===== src/rtl/sm3_msg_expand.sv =====
// ---------------------------------------------------------------------------
// sm3_msg_expand
//
// SM3 message-expansion stage. Takes one padded 512-bit block as 16
// big-endian 32-bit words. Then it emits the pair (W_j, W'_j = W_j ^ W_{j+4})
// once per output handshake, for j = 0 .. ROUNDS-1. The next stage is the
// compression round.
//
// The expansion runs over a 16-word sliding window. win[0] always holds W_j.
// Each accepted output shifts the window down by one word. The newly
// expanded word W_{j+16} enters at win[15]. The window always holds
// W_j .. W_{j+15}, so W_{j+4} sits in win[4] for every j up to 63. For that
// reason the last rounds need no special case.
//
// Handshake (both ports): a transfer happens on a rising clk edge where
// valid and ready are both high. Once the producer raises valid, it holds
// valid and its payload stable until that transfer happens. The consumer may
// move ready freely.
//
// Parameters:
//   ROUNDS      number of (W_j, W'_j) pairs emitted per block, 16..64
//
// Ports:
//   clk         rising-edge clock
//   rst         asynchronous, active-high reset (clears everything)
//   din_valid   upstream message word valid
//   din_ready   high while the block is loading (state LOAD)
//   din_data    message word, W_0 first, W_15 last
//   wout_valid  W_j / W'_j valid (state EXPAND)
//   wout_ready  compression stage accepts the current round
//   wout_w      W_j
//   wout_wp     W'_j = W_j ^ W_{j+4}
//   wout_idx    round index j
//   wout_last   high with j == ROUNDS-1
//   busy        high while expanding or while a partial block is loaded
// ---------------------------------------------------------------------------
module sm3_msg_expand #(
    parameter int ROUNDS = 64
) (
    input  logic        clk,
    input  logic        rst,
    input  logic        din_valid,
    output logic        din_ready,
    input  logic [31:0] din_data,
    output logic        wout_valid,
    input  logic        wout_ready,
    output logic [31:0] wout_w,
    output logic [31:0] wout_wp,
    output logic [5:0]  wout_idx,
    output logic        wout_last,
    output logic        busy
);

    // -----------------------------------------------------------------------
    // FSM encoding
    // -----------------------------------------------------------------------
    localparam logic [0:0] ST_LOAD   = 1'b0;
    localparam logic [0:0] ST_EXPAND = 1'b1;

    localparam logic [5:0] LAST_IDX  = 6'(ROUNDS - 1);

    // -----------------------------------------------------------------------
    // State
    // -----------------------------------------------------------------------
    logic [0:0]  state;      // ST_LOAD / ST_EXPAND; a checker can probe it
    logic [3:0]  load_cnt;   // words accepted so far in LOAD
    logic [5:0]  round_idx;  // j
    logic        last_q;     // registered (round_idx == LAST_IDX) in EXPAND
    logic [31:0] win [16];   // sliding window, win[0] = W_j

    // -----------------------------------------------------------------------
    // Handshake strobes
    // -----------------------------------------------------------------------
    logic load_fire;
    logic out_fire;
    logic load_done;
    logic block_done;

    assign load_fire  = din_valid  & din_ready;
    assign out_fire   = wout_valid & wout_ready;
    assign load_done  = load_fire & (load_cnt == 4'd15);
    assign block_done = out_fire  & (round_idx == LAST_IDX);

    // -----------------------------------------------------------------------
    // Next-word generation. Everything is XOR / 32-bit circular rotate.
    // In index terms the new word is W_{j+16}, and it uses
    // W_j, W_{j+7}, W_{j+13}, W_{j+3} and W_{j+10}.
    // -----------------------------------------------------------------------
    function automatic logic [31:0] rotl(input logic [31:0] x, input int n);
        return (x << n) | (x >> (32 - n));
    endfunction

    function automatic logic [31:0] p1(input logic [31:0] x);
        return x ^ rotl(x, 15) ^ rotl(x, 23);
    endfunction

    logic [31:0] x_term;
    logic [31:0] new_word;

    always_comb begin
        x_term   = win[0] ^ win[7] ^ rotl(win[13], 15);
        new_word = p1(x_term) ^ rotl(win[3], 7) ^ win[10];
    end

    // -----------------------------------------------------------------------
    // Control: state, load counter, round index, last flag
    // -----------------------------------------------------------------------
    always_ff @(posedge clk or posedge rst) begin
        if (rst) begin
            state     <= ST_LOAD;
            load_cnt  <= 4'd0;
            round_idx <= 6'd0;
            last_q    <= 1'b0;
        end else begin
            case (state)
                ST_LOAD: begin
                    if (load_fire) begin
                        // Wraps to 0 on the 16th word, which is the
                        // "load count = 0" condition for the next block.
                        load_cnt <= load_cnt + 4'd1;
                    end
                    if (load_done) begin
                        state     <= ST_EXPAND;
                        round_idx <= 6'd0;
                        last_q    <= (LAST_IDX == 6'd0);
                    end
                end
                ST_EXPAND: begin
                    if (out_fire) begin
                        round_idx <= round_idx + 6'd1;
                        // Look ahead one round so that wout_last is a flop.
                        last_q    <= ((round_idx + 6'd1) == LAST_IDX);
                    end
                    if (block_done) begin
                        // The next block starts loading only after the last
                        // round is taken. Two blocks never overlap.
                        state    <= ST_LOAD;
                        load_cnt <= 4'd0;
                        last_q   <= 1'b0;
                    end
                end
                default: begin
                    state    <= ST_LOAD;
                    load_cnt <= 4'd0;
                    last_q   <= 1'b0;
                end
            endcase
        end
    end

    // -----------------------------------------------------------------------
    // Window: direct write while loading, shift by one per output handshake
    // -----------------------------------------------------------------------
    always_ff @(posedge clk or posedge rst) begin
        if (rst) begin
            for (int i = 0; i < 16; i++) begin
                win[i] <= 32'd0;
            end
        end else if (state == ST_LOAD) begin
            if (load_fire) begin
                win[load_cnt] <= din_data;
            end
        end else if (out_fire) begin
            for (int i = 0; i < 15; i++) begin
                win[i] <= win[i + 1];
            end
            win[15] <= new_word;
        end
    end

    // -----------------------------------------------------------------------
    // Outputs. Each one is a register, a state decode, or a single XOR of
    // registers. None of them depends on the new-word logic.
    // -----------------------------------------------------------------------
    assign din_ready  = (state == ST_LOAD);
    assign wout_valid = (state == ST_EXPAND);
    assign wout_w     = win[0];
    assign wout_wp    = win[0] ^ win[4];
    assign wout_idx   = round_idx;
    assign wout_last  = last_q;
    assign busy       = (state != ST_LOAD) || (load_cnt != 4'd0);

endmodule


===== config.mk =====
export PLATFORM = ihp-sg13g2
export DESIGN_NAME = sm3_msg_expand
export DESIGN_NICKNAME = d
export VERILOG_FILES = /design/src/rtl/sm3_msg_expand.sv
export SDC_FILE = /design/constraint.sdc
export NUM_CORES = 1
export LEC_CHECK = 0
export ABC_AREA = 0
export BUFFER_PORTS_ARGS = -buffer_cell sg13g2_buf_1
export CELL_PAD_IN_SITES_DETAIL_PLACEMENT = 0
export CELL_PAD_IN_SITES_GLOBAL_PLACEMENT = 2
export CORE_MARGIN = 20
export CORE_UTILIZATION = 42
export CTS_BUF_LIST = sg13g2_buf_16
export DETAILED_ROUTE_END_ITERATION = 16
export GPL_TIMING_DRIVEN = 0
export PLACE_DENSITY_LB_ADDON = 0.1
export SLEW_MARGIN = 20
export SYNTH_ARGS = -nofsm -noshare
export SYNTH_HDL_FRONTEND = slang
export SYNTH_SLANG_ARGS = --single-unit

===== constraint.sdc =====
create_clock -name clk -period 13.5 [get_ports clk]
set_input_delay 0.675 -clock clk [delete_from_list [all_inputs] [get_ports clk]]
set_output_delay 0.675 -clock clk [all_outputs]
set_load 0.01 [all_outputs]

===== ihp-sg13g2_excerpts/config.mk =====
# Some lines of ihp-sg13g2/config.mk
# A value set with ?= is a default, which the design's own settings replace.
export DONT_USE_CELLS += \
sg13g2_lgcp_1 \
sg13g2_sighold \
sg13g2_slgcp_1 \
sg13g2_dfrbp_2
export MIN_ROUTING_LAYER    ?= Metal2
export MAX_ROUTING_LAYER    ?= Metal5

===== ihp-sg13g2_excerpts/tech.lef =====
# Some lines of ihp-sg13g2/lef/sg13g2_tech.lef
LAYER Metal1
  TYPE ROUTING ;
  DIRECTION HORIZONTAL ;
  PITCH 0.42 ;
  WIDTH 0.16 ;
END Metal1
LAYER Metal2
  TYPE ROUTING ;
  DIRECTION VERTICAL ;
  PITCH 0.48 ;
  WIDTH 0.20 ;
END Metal2
LAYER Metal3
  TYPE ROUTING ;
  DIRECTION HORIZONTAL ;
  PITCH 0.42 ;
  WIDTH 0.20 ;
END Metal3
LAYER Metal4
  TYPE ROUTING ;
  DIRECTION VERTICAL ;
  PITCH 0.48 ;
  WIDTH 0.20 ;
END Metal4
LAYER Metal5
  TYPE ROUTING ;
  DIRECTION HORIZONTAL ;
  PITCH 0.42 ;
  WIDTH 0.20 ;
END Metal5
# Some lines of ihp-sg13g2/lef/sg13g2_stdcell.lef
SITE CoreSite
  CLASS CORE ;
  SIZE 0.48 BY 3.78 ;
END CoreSite

===== ihp-sg13g2_excerpts/setRC.tcl =====
# Some lines of ihp-sg13g2/setRC.tcl
# kohm/um and pF/um, for estimates until the routed wires are extracted.
set_layer_rc -layer Metal2 -resistance 2.53519E-03 -capacitance 1.69121E-04
set_layer_rc -layer Metal3 -resistance 1.54329E-03 -capacitance 1.82832E-04
set_layer_rc -layer Metal4 -resistance 6.31424E-04 -capacitance 1.66454E-04
set_layer_rc -layer Metal5 -resistance 6.84051E-04 -capacitance 8.57431E-05
set_wire_rc -signal -resistance 2.07259E-03 -capacitance 1.73072E-04
set_wire_rc -clock -resistance 2.48603E-03 -capacitance 1.44812E-04

===== ihp-sg13g2_excerpts/cells.lib =====
/* Excerpt of the cell library that the flow read, with its values unchanged. Cells: for some kinds
   of gate, the type with the most instances after synthesis of run 1. Some cells of the worst setup
   path after layout of run 1 are included. Some of that path's arcs have their delay table, with
   only the index points near the path's slews and loads. The other tables are samples, cut to their
   first index points. Everything else is left out. */
/* ihp-sg13g2/lib/sg13g2_stdcell_typ_1p20V_25C.lib */
library (sg13g2_stdcell_typ_1p20V_25C) {
  delay_model : table_lookup;
  capacitive_load_unit (1,pf);
  leakage_power_unit : "1pW";
  time_unit : "1ns";
  voltage_unit : "1V";
  nom_temperature : 25;
  nom_voltage : 1.2;
  operating_conditions (sg13g2_stdcell_typ_1p20V_25C) {
    process : 1;
    temperature : 25;
    voltage : 1.2;
  }
  power_lut_template (POWER_7x7ds1) {
    variable_1 : input_transition_time;
    variable_2 : total_output_net_capacitance;
  }
  lu_table_template (TIMING_DELAY_7x7ds1) {
    variable_1 : input_net_transition;
    variable_2 : total_output_net_capacitance;
  }
  power_lut_template (passive_POWER_7x1ds1) {
    variable_1 : input_transition_time;
  }
  cell (sg13g2_a221oi_1) {
    area : 14.5152;
    cell_leakage_power : 157.856;
    pin (Y) {
      direction : "output";
      function : "!((A1*A2)+(B1*B2)+C1)";
      max_capacitance : 0.3;
      internal_power () {
        related_pin : "C1";
        rise_power (POWER_7x7ds1) {
          index_1 ("0.0186, 0.0966, 0.174");
          index_2 ("0.001, 0.0234");
          values ( \
            "0.00379407, 0.00411218", \
            "0.0036482, 0.00386888", \
            "0.00378523, 0.00387392" \
          );
        }
      }
    }
    pin (A1) {
      direction : "input";
      capacitance : 0.00296655;
      rise_capacitance : 0.00294125;
      fall_capacitance : 0.00299185;
    }
    pin (A2) {
      direction : "input";
      capacitance : 0.00300247;
      rise_capacitance : 0.00305076;
      fall_capacitance : 0.00295419;
    }
    pin (B1) {
      direction : "input";
      capacitance : 0.00292453;
      rise_capacitance : 0.00291621;
      fall_capacitance : 0.00293285;
    }
    pin (B2) {
      direction : "input";
      capacitance : 0.00302059;
      rise_capacitance : 0.00308525;
      fall_capacitance : 0.00295594;
    }
    pin (C1) {
      direction : "input";
      capacitance : 0.0028559;
      rise_capacitance : 0.00293337;
      fall_capacitance : 0.00277843;
    }
  }
  cell (sg13g2_buf_1) {
    area : 7.2576;
    pin (X) {
      direction : "output";
      function : "A";
      max_capacitance : 0.3;
      timing () {
        related_pin : "A";
        timing_sense : positive_unate;
        timing_type : combinational;
        cell_rise (TIMING_DELAY_7x7ds1) {
          index_1 ("0.0186, 0.0966, 0.174, 0.3294");
          index_2 ("0.001, 0.0234, 0.039, 0.0648, 0.108");
          values ( \
            "0.0497009, 0.115315, 0.158891, 0.230819, 0.350969", \
            "0.0829743, 0.149228, 0.192875, 0.26469, 0.385024", \
            "0.103788, 0.170779, 0.214343, 0.286279, 0.406452", \
            "0.132908, 0.202704, 0.246186, 0.317797, 0.437829" \
          );
        }
      }
    }
    pin (A) {
      direction : "input";
      capacitance : 0.00226339;
      rise_capacitance : 0.00229273;
      fall_capacitance : 0.00223405;
    }
  }
  cell (sg13g2_buf_2) {
    area : 9.072;
    pin (X) {
      direction : "output";
      function : "A";
      max_capacitance : 0.6;
      timing () {
        related_pin : "A";
        timing_sense : positive_unate;
        timing_type : combinational;
        cell_rise (TIMING_DELAY_7x7ds1) {
          index_1 ("0.0186, 0.0966, 0.174, 0.3294, 0.6408, 1.263");
          index_2 ("0.001, 0.0468, 0.078");
          values ( \
            "0.0560683, 0.126202, 0.169967", \
            "0.0935084, 0.164723, 0.20844", \
            "0.117733, 0.190429, 0.234213", \
            "0.152792, 0.229717, 0.272788", \
            "0.200937, 0.287749, 0.330368", \
            "0.26609, 0.368462, 0.411913" \
          );
        }
      }
    }
    pin (A) {
      direction : "input";
      capacitance : 0.00261926;
      rise_capacitance : 0.002663;
      fall_capacitance : 0.00257552;
    }
  }
  cell (sg13g2_dfrbpq_1) {
    area : 48.9888;
    cell_leakage_power : 510.516;
    pin (Q) {
      direction : "output";
      function : "IQ";
      max_capacitance : 0.3;
      timing () {
        related_pin : "CLK";
        timing_sense : non_unate;
        timing_type : rising_edge;
        cell_rise (TIMING_DELAY_7x7ds1) {
          index_1 ("0.0186, 0.0966, 0.174");
          index_2 ("0.001, 0.0234");
          values ( \
            "0.156312, 0.221556", \
            "0.193883, 0.259702", \
            "0.219552, 0.28525" \
          );
        }
      }
    }
    pin (CLK) {
      direction : "input";
      capacitance : 0.00276968;
      rise_capacitance : 0.00296935;
      fall_capacitance : 0.00253673;
      internal_power () {
        rise_power (passive_POWER_7x1ds1) {
          index_1 ("0.0186, 0.0966, 0.174");
          values ( \
            "0.0110468, 0.0106605, 0.0106869" \
          );
        }
      }
    }
    pin (D) {
      direction : "input";
      capacitance : 0.00141962;
      rise_capacitance : 0.00140953;
      fall_capacitance : 0.00142972;
    }
    pin (RESET_B) {
      direction : "input";
      capacitance : 0.00508666;
      rise_capacitance : 0.00509659;
      fall_capacitance : 0.00507838;
    }
    ff (IQ,IQN) {
      clear : "RESET_B'";
      clocked_on : "CLK";
      next_state : "D";
    }
  }
  cell (sg13g2_inv_1) {
    area : 5.4432;
    cell_leakage_power : 63.0032;
    pin (Y) {
      direction : "output";
      function : "!(A)";
      max_capacitance : 0.3;
    }
    pin (A) {
      direction : "input";
      capacitance : 0.00286745;
      rise_capacitance : 0.0029192;
      fall_capacitance : 0.00281571;
    }
  }
  cell (sg13g2_nor2_1) {
    area : 7.2576;
    cell_leakage_power : 82.9235;
    pin (Y) {
      direction : "output";
      function : "!(A+B)";
      max_capacitance : 0.3;
    }
    pin (A) {
      direction : "input";
      capacitance : 0.00304068;
      rise_capacitance : 0.00301218;
      fall_capacitance : 0.00306918;
    }
    pin (B) {
      direction : "input";
      capacitance : 0.00291906;
      rise_capacitance : 0.00299277;
      fall_capacitance : 0.00284534;
    }
  }
  cell (sg13g2_or4_1) {
    area : 14.5152;
    pin (X) {
      direction : "output";
      function : "(A+B+C+D)";
      max_capacitance : 0.3;
      timing () {
        related_pin : "A";
        timing_sense : positive_unate;
        timing_type : combinational;
        cell_rise (TIMING_DELAY_7x7ds1) {
          index_1 ("0.0966, 0.174, 0.3294, 0.6408");
          index_2 ("0.001, 0.0234");
          values ( \
            "0.11063, 0.180118", \
            "0.140399, 0.211122", \
            "0.184615, 0.257854", \
            "0.248172, 0.327626" \
          );
        }
      }
    }
    pin (A) {
      direction : "input";
      capacitance : 0.00258785;
      rise_capacitance : 0.00260102;
      fall_capacitance : 0.00257468;
    }
    pin (B) {
      direction : "input";
      capacitance : 0.00249715;
      rise_capacitance : 0.00253225;
      fall_capacitance : 0.00246206;
    }
    pin (C) {
      direction : "input";
      capacitance : 0.00246439;
      rise_capacitance : 0.00251537;
      fall_capacitance : 0.00241342;
    }
    pin (D) {
      direction : "input";
      capacitance : 0.00238229;
      rise_capacitance : 0.00248657;
      fall_capacitance : 0.00227801;
    }
  }
}

**Use of the excerpt's cells after synthesis of run 1**

Cells by type:

| library cell | number | total area (um2) |
|---|---|---|
| nor2_1 | 775 | 5,624.6 |
| dfrbpq_1 | 524 | 25,670.1 |
| a221oi_1 | 388 | 5,631.9 |
| inv_1 | 267 | 1,453.3 |
| buf_1 | 265 | 1,923.3 |
| buf_2 | 71 | 644.1 |
| or4_1 | 1 | 14.5 |
| other types (23) | 953 | 10,845.3 |
| all cells | 3,244 | 51,807.2 |

**Cell delays on the worst setup path of the routed design of run 1**

With extracted wires. A load is pins plus wire; the timer also models wire resistance, so a delay can differ from the table's value at that load.

- Path kind: register to output
- Launch clock arrival: 0.3482 ns

Arc by arc:

| library cell | pins | edge in and out | input wire delay (ns) | input slew (ns) | fanout | load (pF) | arc delay (ns) | output arrival (ns) |
|---|---|---|---|---|---|---|---|---|
| dfrbpq_1 | CLK to Q | rise to rise | 0.0000 | 0.0246 | 2 | 0.0143 | 0.1979 | 0.5461 |
| buf_8 | A to X | rise to rise | 0.0002 | 0.0666 | 5 | 0.0311 | 0.0908 | 0.6371 |
| buf_2 | A to X | rise to rise | 0.0006 | 0.0301 | 3 | 0.0313 | 0.1076 | 0.7453 |
| buf_1 | A to X | rise to rise | 0.0001 | 0.0732 | 8 | 0.0826 | 0.3029 | 1.0483 |
| buf_2 | A to X | rise to rise | 0.0020 | 0.3392 | 3 | 0.0119 | 0.1727 | 1.2230 |
| buf_1 | A to X | rise to rise | 0.0001 | 0.0474 | 8 | 0.0748 | 0.2702 | 1.4933 |
| buf_1 | A to X | rise to rise | 0.0008 | 0.3079 | 3 | 0.0360 | 0.2329 | 1.7269 |
| buf_1 | A to X | rise to rise | 0.0001 | 0.1533 | 8 | 0.0612 | 0.2697 | 1.9967 |
| or4_1 | A to X | rise to rise | 0.0013 | 0.2533 | 1 | 0.0044 | 0.1739 | 2.1719 |
| buf_1 | A to X | rise to rise | 0.0000 | 0.0372 | 1 | 0.0141 | 0.0959 | 2.2679 |

- Arrival time: 2.2681 ns
- Data required time: 12.8250 ns
- Slack: 10.5569 ns

==> results of run 1 <==
[cells in the mapped netlist]
cell type,number
nand2_1,138
buf_16,5
o21ai_1,11
nor3_1,201
nand3_1,12
a221oi_1,388
buf_4,38
inv_1,267
buf_1,265
a22oi_1,32
or2_1,1
buf_2,71
a21oi_1,150
nand2_2,7
nor2_2,7
nand2b_1,5
and2_1,44
nor2b_2,3
buf_8,42
or4_1,1
nor4_2,3
a21o_1,23
nor2_1,775
and4_1,1
dfrbpq_1,524
and3_2,1
xor2_1,64
nand4_1,2
nor2b_1,2
xnor2_1,161
[tightest hold or removal path, delay by kind of cell, from the launching register on]
kind | cells | cell delay (ns)
DFF | 1 | 0.16
AOI/OAI and AO/OA | 1 | 0.05
buffers and inverters | 1 | 0.04
[layout make-up]
class,count,area share
flip-flops and latches,524,0.433
multi-input cells,2032,0.343
clock buffers,97,0.0743
plain buffers,421,0.0732
repair buffers,417,0.0511
inverters,267,0.0245
clock inverters,1,0.000184
[worst paths after layout]
check                           start  endpoint  slack, ns  depth (start not counted)
max                        wout_valid      busy      10.56                          9
min                          win[427]  win[459]       0.29                          2
max reg2reg                wout_valid  win[199]      11.09                         11
min reg2reg                  win[427]  win[459]       0.29                          2
max in group asynchronous         rst  win[399]      11.51                          7
min in group asynchronous         rst  win[315]       1.07                          4
[power breakdown]
group / switching (mW) / total, mW / internal, mW
logic: 1.85 / 2.95 / 1.10
registers: 0.370 / 3.47 / 3.10
clock network: 0.534 / 1.58 / 1.04
[flip-flops by register name, summed over array words and instances (netlist names)]
register / count
wout_valid: 1
wout_w: 32
wout_idx: 6
wout_last: 1
load_cnt: 4
win: 480
[logic make-up (layout without fill, tap and decap cells)]
logic type                count (synthesis)  in the layout  share of synthesized area
and+or+nand+nor                        1203           1203                      0.180
buffers and inverters                   688           1203                      0.112
AOI/OAI and AO/OA                       604            604                      0.149
DFF                                     524            524                      0.495
xor gates and xnor gates                225            225                     0.0630
[through the flow]
step / setup TNS, ns / power [mW] / setup slack (ns) / instances
final: 0 / 8.01 / 10.56 / 3759
after global routing: 0 / 8.32 / 10.36 / 3759
after CTS: 0 / 7.93 / 10.47 / 3759
after detailed placement: 0 / 6.36 / 10.67 / 3661
after global placement: -117.52 / 6.31 / -0.556 / 3324
after floorplan: 0 / 5.20 / 3.82 / 3244
[per-layer routing]
metal,vias to the layer above,track usage,share of wire
Metal5,-,0.00422,0.0092
Metal3,1203,0.262,0.47
Metal2,13200,0.340,0.45
Metal4,75,0.0176,0.068
Metal1,12400,-,-
==> run metrics, run 1 <==
setup bufs post-CTS 0; area share of the largest cell type after synthesis 0.495; Clk Latency, worst-skew pair 0.35 ns; cell family with most CP delay buffers and inverters; total track usage 0.154; RSZ-0062 raised after global routing false; drt pass-1 iters 5; DR WL Metal3 87000 um; Die H 391 um; failing checks max-fanout violations; routed wire length 185000 um; vias per cell 7.15; Clock Sinks 524; DRC 0; WL Metal2 83400 um; row cnt 92; Resize count post-CTS 0; Critical Path Most Common Cell buf_1; worst slew pin tran 0.717 ns; Routability Congestion 0.533; fillcell total 7221; most common cell after layout, fill and taps aside nor2_1; Critical Path Max Stage Delay 0.30 ns; CP Launch Type register; Die ar. 0.153 sq mm; port bufs 80; WS Path Type reg2out; Top Ports 110; skew final 0.0176 ns; f_max 340 MHz; Placed Area 0.0548 sq mm; sequential area share after synthesis 0.495; DR WL/cell 49.1 um; Hold Violations, Final 0; final hold slack 0.291 ns; fin. max-slew vios 0; commonest cells after routing, fill and taps aside nor2_1 (775), buf_1 (682), dfrbpq_1 (524); final instance area 0.0592 sq mm; VDD IR max 0.00743 V; number of routed nets with antenna violations 0; antenna diode count 0; dpl hpwl 151000 um; CTS max path bufs 3; final setup fails 0; leak pwr 4270 nW; first-pass GRT wire length 252000 um; status finished, violations left; Rel. slew slack 0.714; share of post-route cells with drive strength above 1 0.0732; number of synthesis warnings 1; max-fanout violation count 1; CP Data Arrival Time 2.27 ns; multi-input logic area 0.0203 sq mm; H-tree Lvls 4; Worst EP required 12.82 ns; Util after Layout 0.486; top area cells in the synthesized netlist dfrbpq_1 (50%), a221oi_1 (11%), nor2_1 (11%); syn nets 3280; Synth cell types 30; cells after synthesis 3244; Num CTS Buffers 83; # Max-Cap Violations 0; sequential cell area 0.0257 sq mm; mapped cell area 0.0518 sq mm; global route overflow 0; vias 26900; power density over the cells 135 mW/mm^2; initial antenna violation count 0; Starting DRT DRC Count 2227; Die X 391 um; Worst Path Buf+Inv 8; Area growth, synth to finish 14.4%; Crit Path Max Fanout 8; period utilization 0.218; root buffer cell buf_16; Seq cells post-synth 524; Synth area leader dfrbpq_1; critical path, cell by cell buf_8 -> buf_2 -> buf_1 -> buf_2 -> buf_1 -> buf_1 -> buf_1 -> or4_1 -> buf_1; mean post-synth cell area 16.0 sq um; crit path capture type output port; vias in the first global route 26700; Crit-path slowest cell buf_1; pin count of the biggest net entering global routing 17; Starting Density 0.425; hold_buf cts 0; min cycle time layout 2.94 ns; core box area 0.122 sq mm; CTS tree built; Hold Crit Class reg2reg; fin nets 3782; n_taps 0; Metal4 WL post-DR 12500 um; Clock Pin Slew Worst Setup and Hold Paths 0.02 ns
(Power assumes the default switching activity.)
==> run 2, diff against run 1 <==
--- a/config.mk
+++ b/config.mk
@@ -10,7 +10,7 @@
 export CELL_PAD_IN_SITES_DETAIL_PLACEMENT = 0
 export CELL_PAD_IN_SITES_GLOBAL_PLACEMENT = 2
 export CORE_MARGIN = 20
-export CORE_UTILIZATION = 42
+export CORE_UTILIZATION = 38
 export CTS_BUF_LIST = sg13g2_buf_16
 export DETAILED_ROUTE_END_ITERATION = 16
 export GPL_TIMING_DRIVEN = 0
==> constraint.sdc (replaced) <==
create_clock -name clk -period 2.6 [get_ports clk]
set_input_delay 0.13 -clock clk [delete_from_list [all_inputs] [get_ports clk]]
set_output_delay 0.13 -clock clk [all_outputs]
set_load 0.01 [all_outputs]
==> run 2 against run 1 <==
Net effect: the run still ends with max-fanout violations unresolved; sequential share of layout area shrank 0.054 points; combinational power grew to 5.3 times the previous value; clock skew shrank 0.0089 ns; register-to-register slack lost 11 ns; worst hold slack lost 0.15 ns; non-clock buffer count grew 8; first-iteration DRC count grew 4.7%; setup slack lost 10 ns; critical path depth grew 2; core utilization shrank 4.2 points; final area grew 0.13%; cell count grew 0.21%; critical path type is now reg2reg.
==> run metrics, run 2 (same netlist as run 1, synthesis figures left out) <==
Routability Congestion 0.535 (+0.51%); Top Ports 110 (unchanged); CTS tree built; critical path, cell by cell buf_8 -> nand2_1 -> buf_4 -> buf_8 -> buf_1 -> buf_4 -> buf_1 -> buf_1 -> buf_1 -> nor2_1 -> a221oi_1; Pint 27.3 mW (+420%); Die X 409 um (+4.6%); final instance area 0.0593 sq mm (+0.13%); Crit Path Max Fanout 8 (unchanged); Placed Area 0.0549 sq mm (+0.10%); Area growth, synth to finish 14.5%; first-pass GRT wire length 257000 um (+2.3%); root buffer cell buf_16; clock power share 0.196 (about the same); setup bufs post-CTS 0 (unchanged); CP Launch Type register; worst slew pin tran 0.823 ns (+0.106 ns); Metal4 GRT Util 0.0120 (-0.00555); min cycle time layout 2.42 ns; power density over the cells 704 mW/mm^2 (+420%); Die ar. 0.167 sq mm (+9.4%); CTS max path bufs 3 (unchanged); DR WL/cell 50.7 um (+3.2%); initial antenna violation count 0 (unchanged); vias per cell 7.10 (-0.62%); Switching Share 0.347 (+0.00349); final setup fails 0 (unchanged); commonest cells after routing, fill and taps aside nor2_1 (775), buf_1 (688), dfrbpq_1 (524); status finished, violations left; leak pwr 5000 nW (+17%); GR peak layer Metal2; Metal2 capacity usage during global routing 0.324 (-0.0158); drt pass-1 iters 5 (unchanged); most common cell after layout, fill and taps aside nor2_1; pin count of the biggest net entering global routing 17 (unchanged); Worst Path Buf+Inv 8 (unchanged); WS Path Type reg2reg; Starting Density 0.387 (-0.0373); number of routed nets with antenna violations 0 (unchanged); grt Metal3 use 0.253 (-0.00959); Clock Pin Slew Worst Setup and Hold Paths 0.03 ns (about the same); Clk Latency, worst-skew pair 0.35 ns (about the same); share of post-route cells with drive strength above 1 0.0735 (+0.000376); Hold Violations, Final 0 (unchanged); vias in the first global route 26500 (-0.62%); Die H 409 um (+4.6%); Critical Path Most Common Cell buf_1; # Max-Cap Violations 0 (unchanged); Critical Path Max Stage Delay 0.33 ns (+0.03 ns); Worst EP required 2.80 ns (-10.02 ns); f_max 412 MHz; total track usage 0.146 (-0.00779); Seq pwr share 0.432 (-0.002); cell family with most CP delay buffers and inverters; routed wire length 191000 um (+3.4%); Largest Register win; Num CTS Buffers 83 (unchanged); H-tree Lvls 4 (unchanged); max-fanout violation count 1 (unchanged); Combinational Power Share 0.371 (+0.002); Util after Layout 0.443 (-0.0421); dpl hpwl 158000 um (+4.3%); CP Data Arrival Time 2.62 ns (+0.35 ns); port bufs 80 (unchanged); failing checks max-fanout violations; vias 26800 (-0.41%); NetSw 14.5 mW (+430%); RSZ-0062 raised after global routing false; final hold slack 0.139 ns (-0.152 ns); Rel. slew slack 0.672 (-0.0423); fin nets 3790 (+0.21%); n_taps 0 (unchanged); VDD IR max 0.0109 V (+47%); antenna diode count 0 (unchanged); Largest register FFs 480 (unchanged); post-route setup TNS 0 ns (unchanged); Starting DRT DRC Count 2332 (+4.7%); Overall Power 41.8 mW (+420%); Hold Crit Class in2reg; crit path capture type register; core box area 0.134 sq mm (+9.6%); row cnt 96 (+4.3%); DRC 0 (unchanged); period utilization 0.933; global route overflow 0 (unchanged); skew final 0.00868 ns (-0.00890 ns); fin. max-slew vios 0 (unchanged); Crit-path slowest cell buf_1; Clock Sinks 524 (unchanged)
[run 2: power by group through the flow]
stage / Sequential, mW / Clock [mW] / Combinational, mW
2_1_floorplan: 17.2 / 0 / 9.42
4_1_cts: 18.0 / 8.16 / 15.3
6_report: 18.1 / 8.19 / 15.5
3_3_place_gp: 18.2 / 0 / 14.3
3_5_place_dp: 18.1 / 0 / 15.2
5_1_grt: 18.3 / 8.46 / 16.7
[run 2: worst paths after layout]
kind	end	cells past startpoint	slack [ns]	start
max	wout_w[19]	11	0.18	wout_valid
min	win[32]	3	0.14	din_data[0]
max reg2reg	wout_w[19]	11	0.18	wout_valid
min reg2reg	win[472]	2	0.29	win[440]
max in group asynchronous	win[106]	7	1.19	rst
min in group asynchronous	win[435]	4	0.47	rst
[run 2: metal layers]
metal | wire (um) | part of all wire
Metal2 | 87100 | 0.46
Metal3 | 91400 | 0.48
Metal4 | 11100 | 0.058
Metal5 | 1370 | 0.0072
[run 2: tightest hold or removal path, stage by stage]
cell and delay [ns]:
buf_1 0.15, a21oi_1 0.10, a221oi_1 0.07
[run 2: layout make-up]
| cell class | instances | area (sq um) |
|---|---|---|
| Buffer | 421 | 4340 |
| Clock buffer | 97 | 4400 |
| Clock inverter | 1 | 10.9 |
| Fill cell | 8106 | 74500 |
| Inverter | 267 | 1460 |
| Multi-Input combinational cell | 2032 | 20300 |
| Sequential cell | 524 | 25700 |
| Timing Repair Buffer | 425 | 3100 |
[run 2: timing repair]
action                                  4_1_cts  5_1_grt
resized for setup                             0        1
endpoints found under the hold margin         1        0
endpoints found under the setup margin        0        1
hold buffers                                  1        0
[run 2: per-stage QoR]
step / setup WS (ns) / cells
2_1_floorplan: 0.0157 / 3244
3_3_place_gp: -1.54 / 3324
3_5_place_dp: 0.181 / 3668
4_1_cts: 0.0935 / 3767
5_1_grt: 0.0188 / 3767
6_report: 0.175 / 3767
==> run 3, diff against run 2 <==
--- a/config.mk
+++ b/config.mk
@@ -15,6 +15,7 @@
 export DETAILED_ROUTE_END_ITERATION = 16
 export GPL_TIMING_DRIVEN = 0
 export PLACE_DENSITY_LB_ADDON = 0.1
+export SETUP_SLACK_MARGIN = 0.5
 export SLEW_MARGIN = 20
 export SYNTH_ARGS = -nofsm -noshare
 export SYNTH_HDL_FRONTEND = slang
==> run 3 against run 2 <==
Net effect: the run still ends with max-fanout violations unresolved; global-route usage hardly changed; register-to-register slack better by 0.42 ns; worst hold slack worse by 0.013 ns; critical path type unchanged; largest cell class unchanged.
==> run metrics, run 3 (same netlist as run 1, synthesis figures left out) <==
initial antenna violation count 1 (+1); fin. max-slew vios 0 (unchanged); Num CTS Buffers 83 (unchanged); share of post-route cells with drive strength above 1 0.0823 (+0.00880); worst reg2reg path depth 14 (+3); CP Launch Type register; CTS tree built; Rel. slew slack 0.788 (+0.116); period utilization 0.773 (-0.160); pin count of the biggest net entering global routing 17 (unchanged); row cnt 96 (unchanged); CTS max path bufs 3 (unchanged); Hold Crit Class in2reg; n_taps 0 (unchanged); most common cell after layout, fill and taps aside nor2_1; worst hold stages 3 (unchanged); vias in the first global route 26700 (+0.55%); number of routed nets with antenna violations 0 (unchanged); Routability Congestion 0.531 (-0.84%); vias per cell 7.08 (-0.35%); first-pass GRT wire length 257000 um (-0.13%); Largest register FFs 480 (unchanged); reg2reg end win[63]; total track usage 0.146 (-0.000352); Die ar. 0.167 sq mm (unchanged); final setup fails 0 (unchanged); vias 26700 (-0.37%); Top Ports 110 (unchanged); routed wire length 190000 um (-0.58%); Clk Latency, worst-skew pair 0.35 ns (about the same); drt pass-1 iters 6 (+1); Starting Density 0.387 (unchanged); global route overflow 0 (unchanged); worst hold path startpoint din_data[17]; final hold slack 0.125 ns (-0.0132 ns); status finished, violations left; skew final 0.00715 ns (-0.00153 ns); H-tree Lvls 4 (unchanged); VDD IR max 0.0405 V (+270%); Hold Violations, Final 0 (unchanged); power density over the cells 704 mW/mm^2 (about the same); dpl hpwl 157000 um (-0.73%); commonest cells after routing, fill and taps aside nor2_1 (775), buf_1 (653), dfrbpq_1 (524); fin nets 3788 (-0.053%); Clock Pin Slew Worst Setup and Hold Paths 0.03 ns (about the same); DR WL/cell 50.4 um (-0.56%); Worst EP required 2.80 ns (about the same); Starting DRT DRC Count 2294 (-1.6%); failing checks max-fanout violations; Die H 409 um (unchanged); Die X 409 um (unchanged); Crit Path Max Fanout 8 (unchanged); f_max 498 MHz (+21%); worst slew pin tran 0.531 ns (-0.292 ns); port bufs 80 (unchanged); RSZ-0062 raised after global routing false; Placed Area 0.0549 sq mm (about the same); core box area 0.134 sq mm (unchanged); Clock Sinks 524 (unchanged); CP Data Arrival Time 2.21 ns (-0.41 ns); WS Path Type reg2reg; flop2flop setup slack 0.59 ns (+0.42 ns); max-fanout violation count 1 (unchanged); final instance area 0.0594 sq mm (+0.15%); Largest Register win; min cycle time layout 2.01 ns (-0.415 ns); leak pwr 5000 nW (about the same); Worst Hold Path EP win[305]; crit path capture type register; DRC 0 (unchanged); # Max-Cap Violations 0 (unchanged); root buffer cell buf_16; Area growth, synth to finish 14.7%; R2R Path Start load_cnt[0]
==> run 3: cell types whose count changed in the layout (fill, tap and decap cells not counted), sizes merged <==
cell	before	now
buf	942	940
antennanp	0	1
==> run 3: area by class of cell <==
cell class | count | area, sq um
fillers | 8092 | 74400
flip-flops and latches | 524 | 25700
multi-input cells | 2032 | 20300
clock buffers | 97 | 4400
plain buffers | 421 | 4350
repair buffers | 423 | 3160
inverters | 267 | 1470
clock inverters | 1 | 10.9
diodes | 1 | 5.44
==> run 3: worst max-delay path, cell delays in order, from the launching register on <==
cell and delay [ns]:
dfrbpq_1 0.20, buf_16 0.08, buf_2 0.12, nor2b_2 0.08, buf_8 0.11, and2_1 0.11
buf_8 0.08, buf_16 0.06, buf_1 0.20, nand2_1 0.10, buf_4 0.12, buf_8 0.09
buf_1 0.20, a221oi_1 0.23, a221oi_1 0.08
==> run 3: per-layer routing <==
| layer | up-vias | GRT usage | routed length (um) |
|---|---|---|---|
| Metal2 | 13100 | 0.324 | 86500 |
| Metal4 | 47 | 0.0120 | 11400 |
| Metal3 | 1145 | 0.253 | 91200 |
| Metal1 | 12400 | - | - |
| Metal5 | - | 0.000692 | 734 |
==> run 3: worst max path at each step <==
stage | slack, ns | to | cells past startpoint | from
6_report | 0.59 | win[63] | 14 | load_cnt[0]
5_1_grt | 0.51 | wout_w[12] | 11 | load_cnt[0]
4_1_cts | 0.49 | busy | 9 | wout_valid
3_5_place_dp | 0.19 | wout_w[19] | 11 | wout_valid
3_3_place_gp | -0.14 | wout_idx[3] | 2 | rst
2_1_floorplan | 1.11 | load_cnt[0] | 1 | rst
==> run 3: power by group <==
group | internal [mW] | switching, mW | total (mW)
clock network | 5.42 | 2.77 | 8.19
logic | 5.77 | 9.76 | 15.5
registers | 16.1 | 1.97 | 18.1
==> run 3: stage by stage <==
stage	setup slack [ns]	setup TNS (ns)	std cells	total power [mW]	util
after floorplan	1.11	0	3244	26.6	-
after global placement	-0.144	-8.10	3324	32.5	0.392
after detailed placement	0.191	0	3664	33.3	0.410
after CTS	0.485	0	3763	41.5	0.444
after global routing	0.506	0	3765	43.5	0.444
final	0.591	0	3766	41.8	0.444
==> run 3: what timing repair did <==
item	CTS	global route
endpoints found under the hold margin	1	0
setup endpoints to repair	133	206
setup buffers	0	2
pin swaps	1	2
resized for setup	19	17
hold buffers	1	0
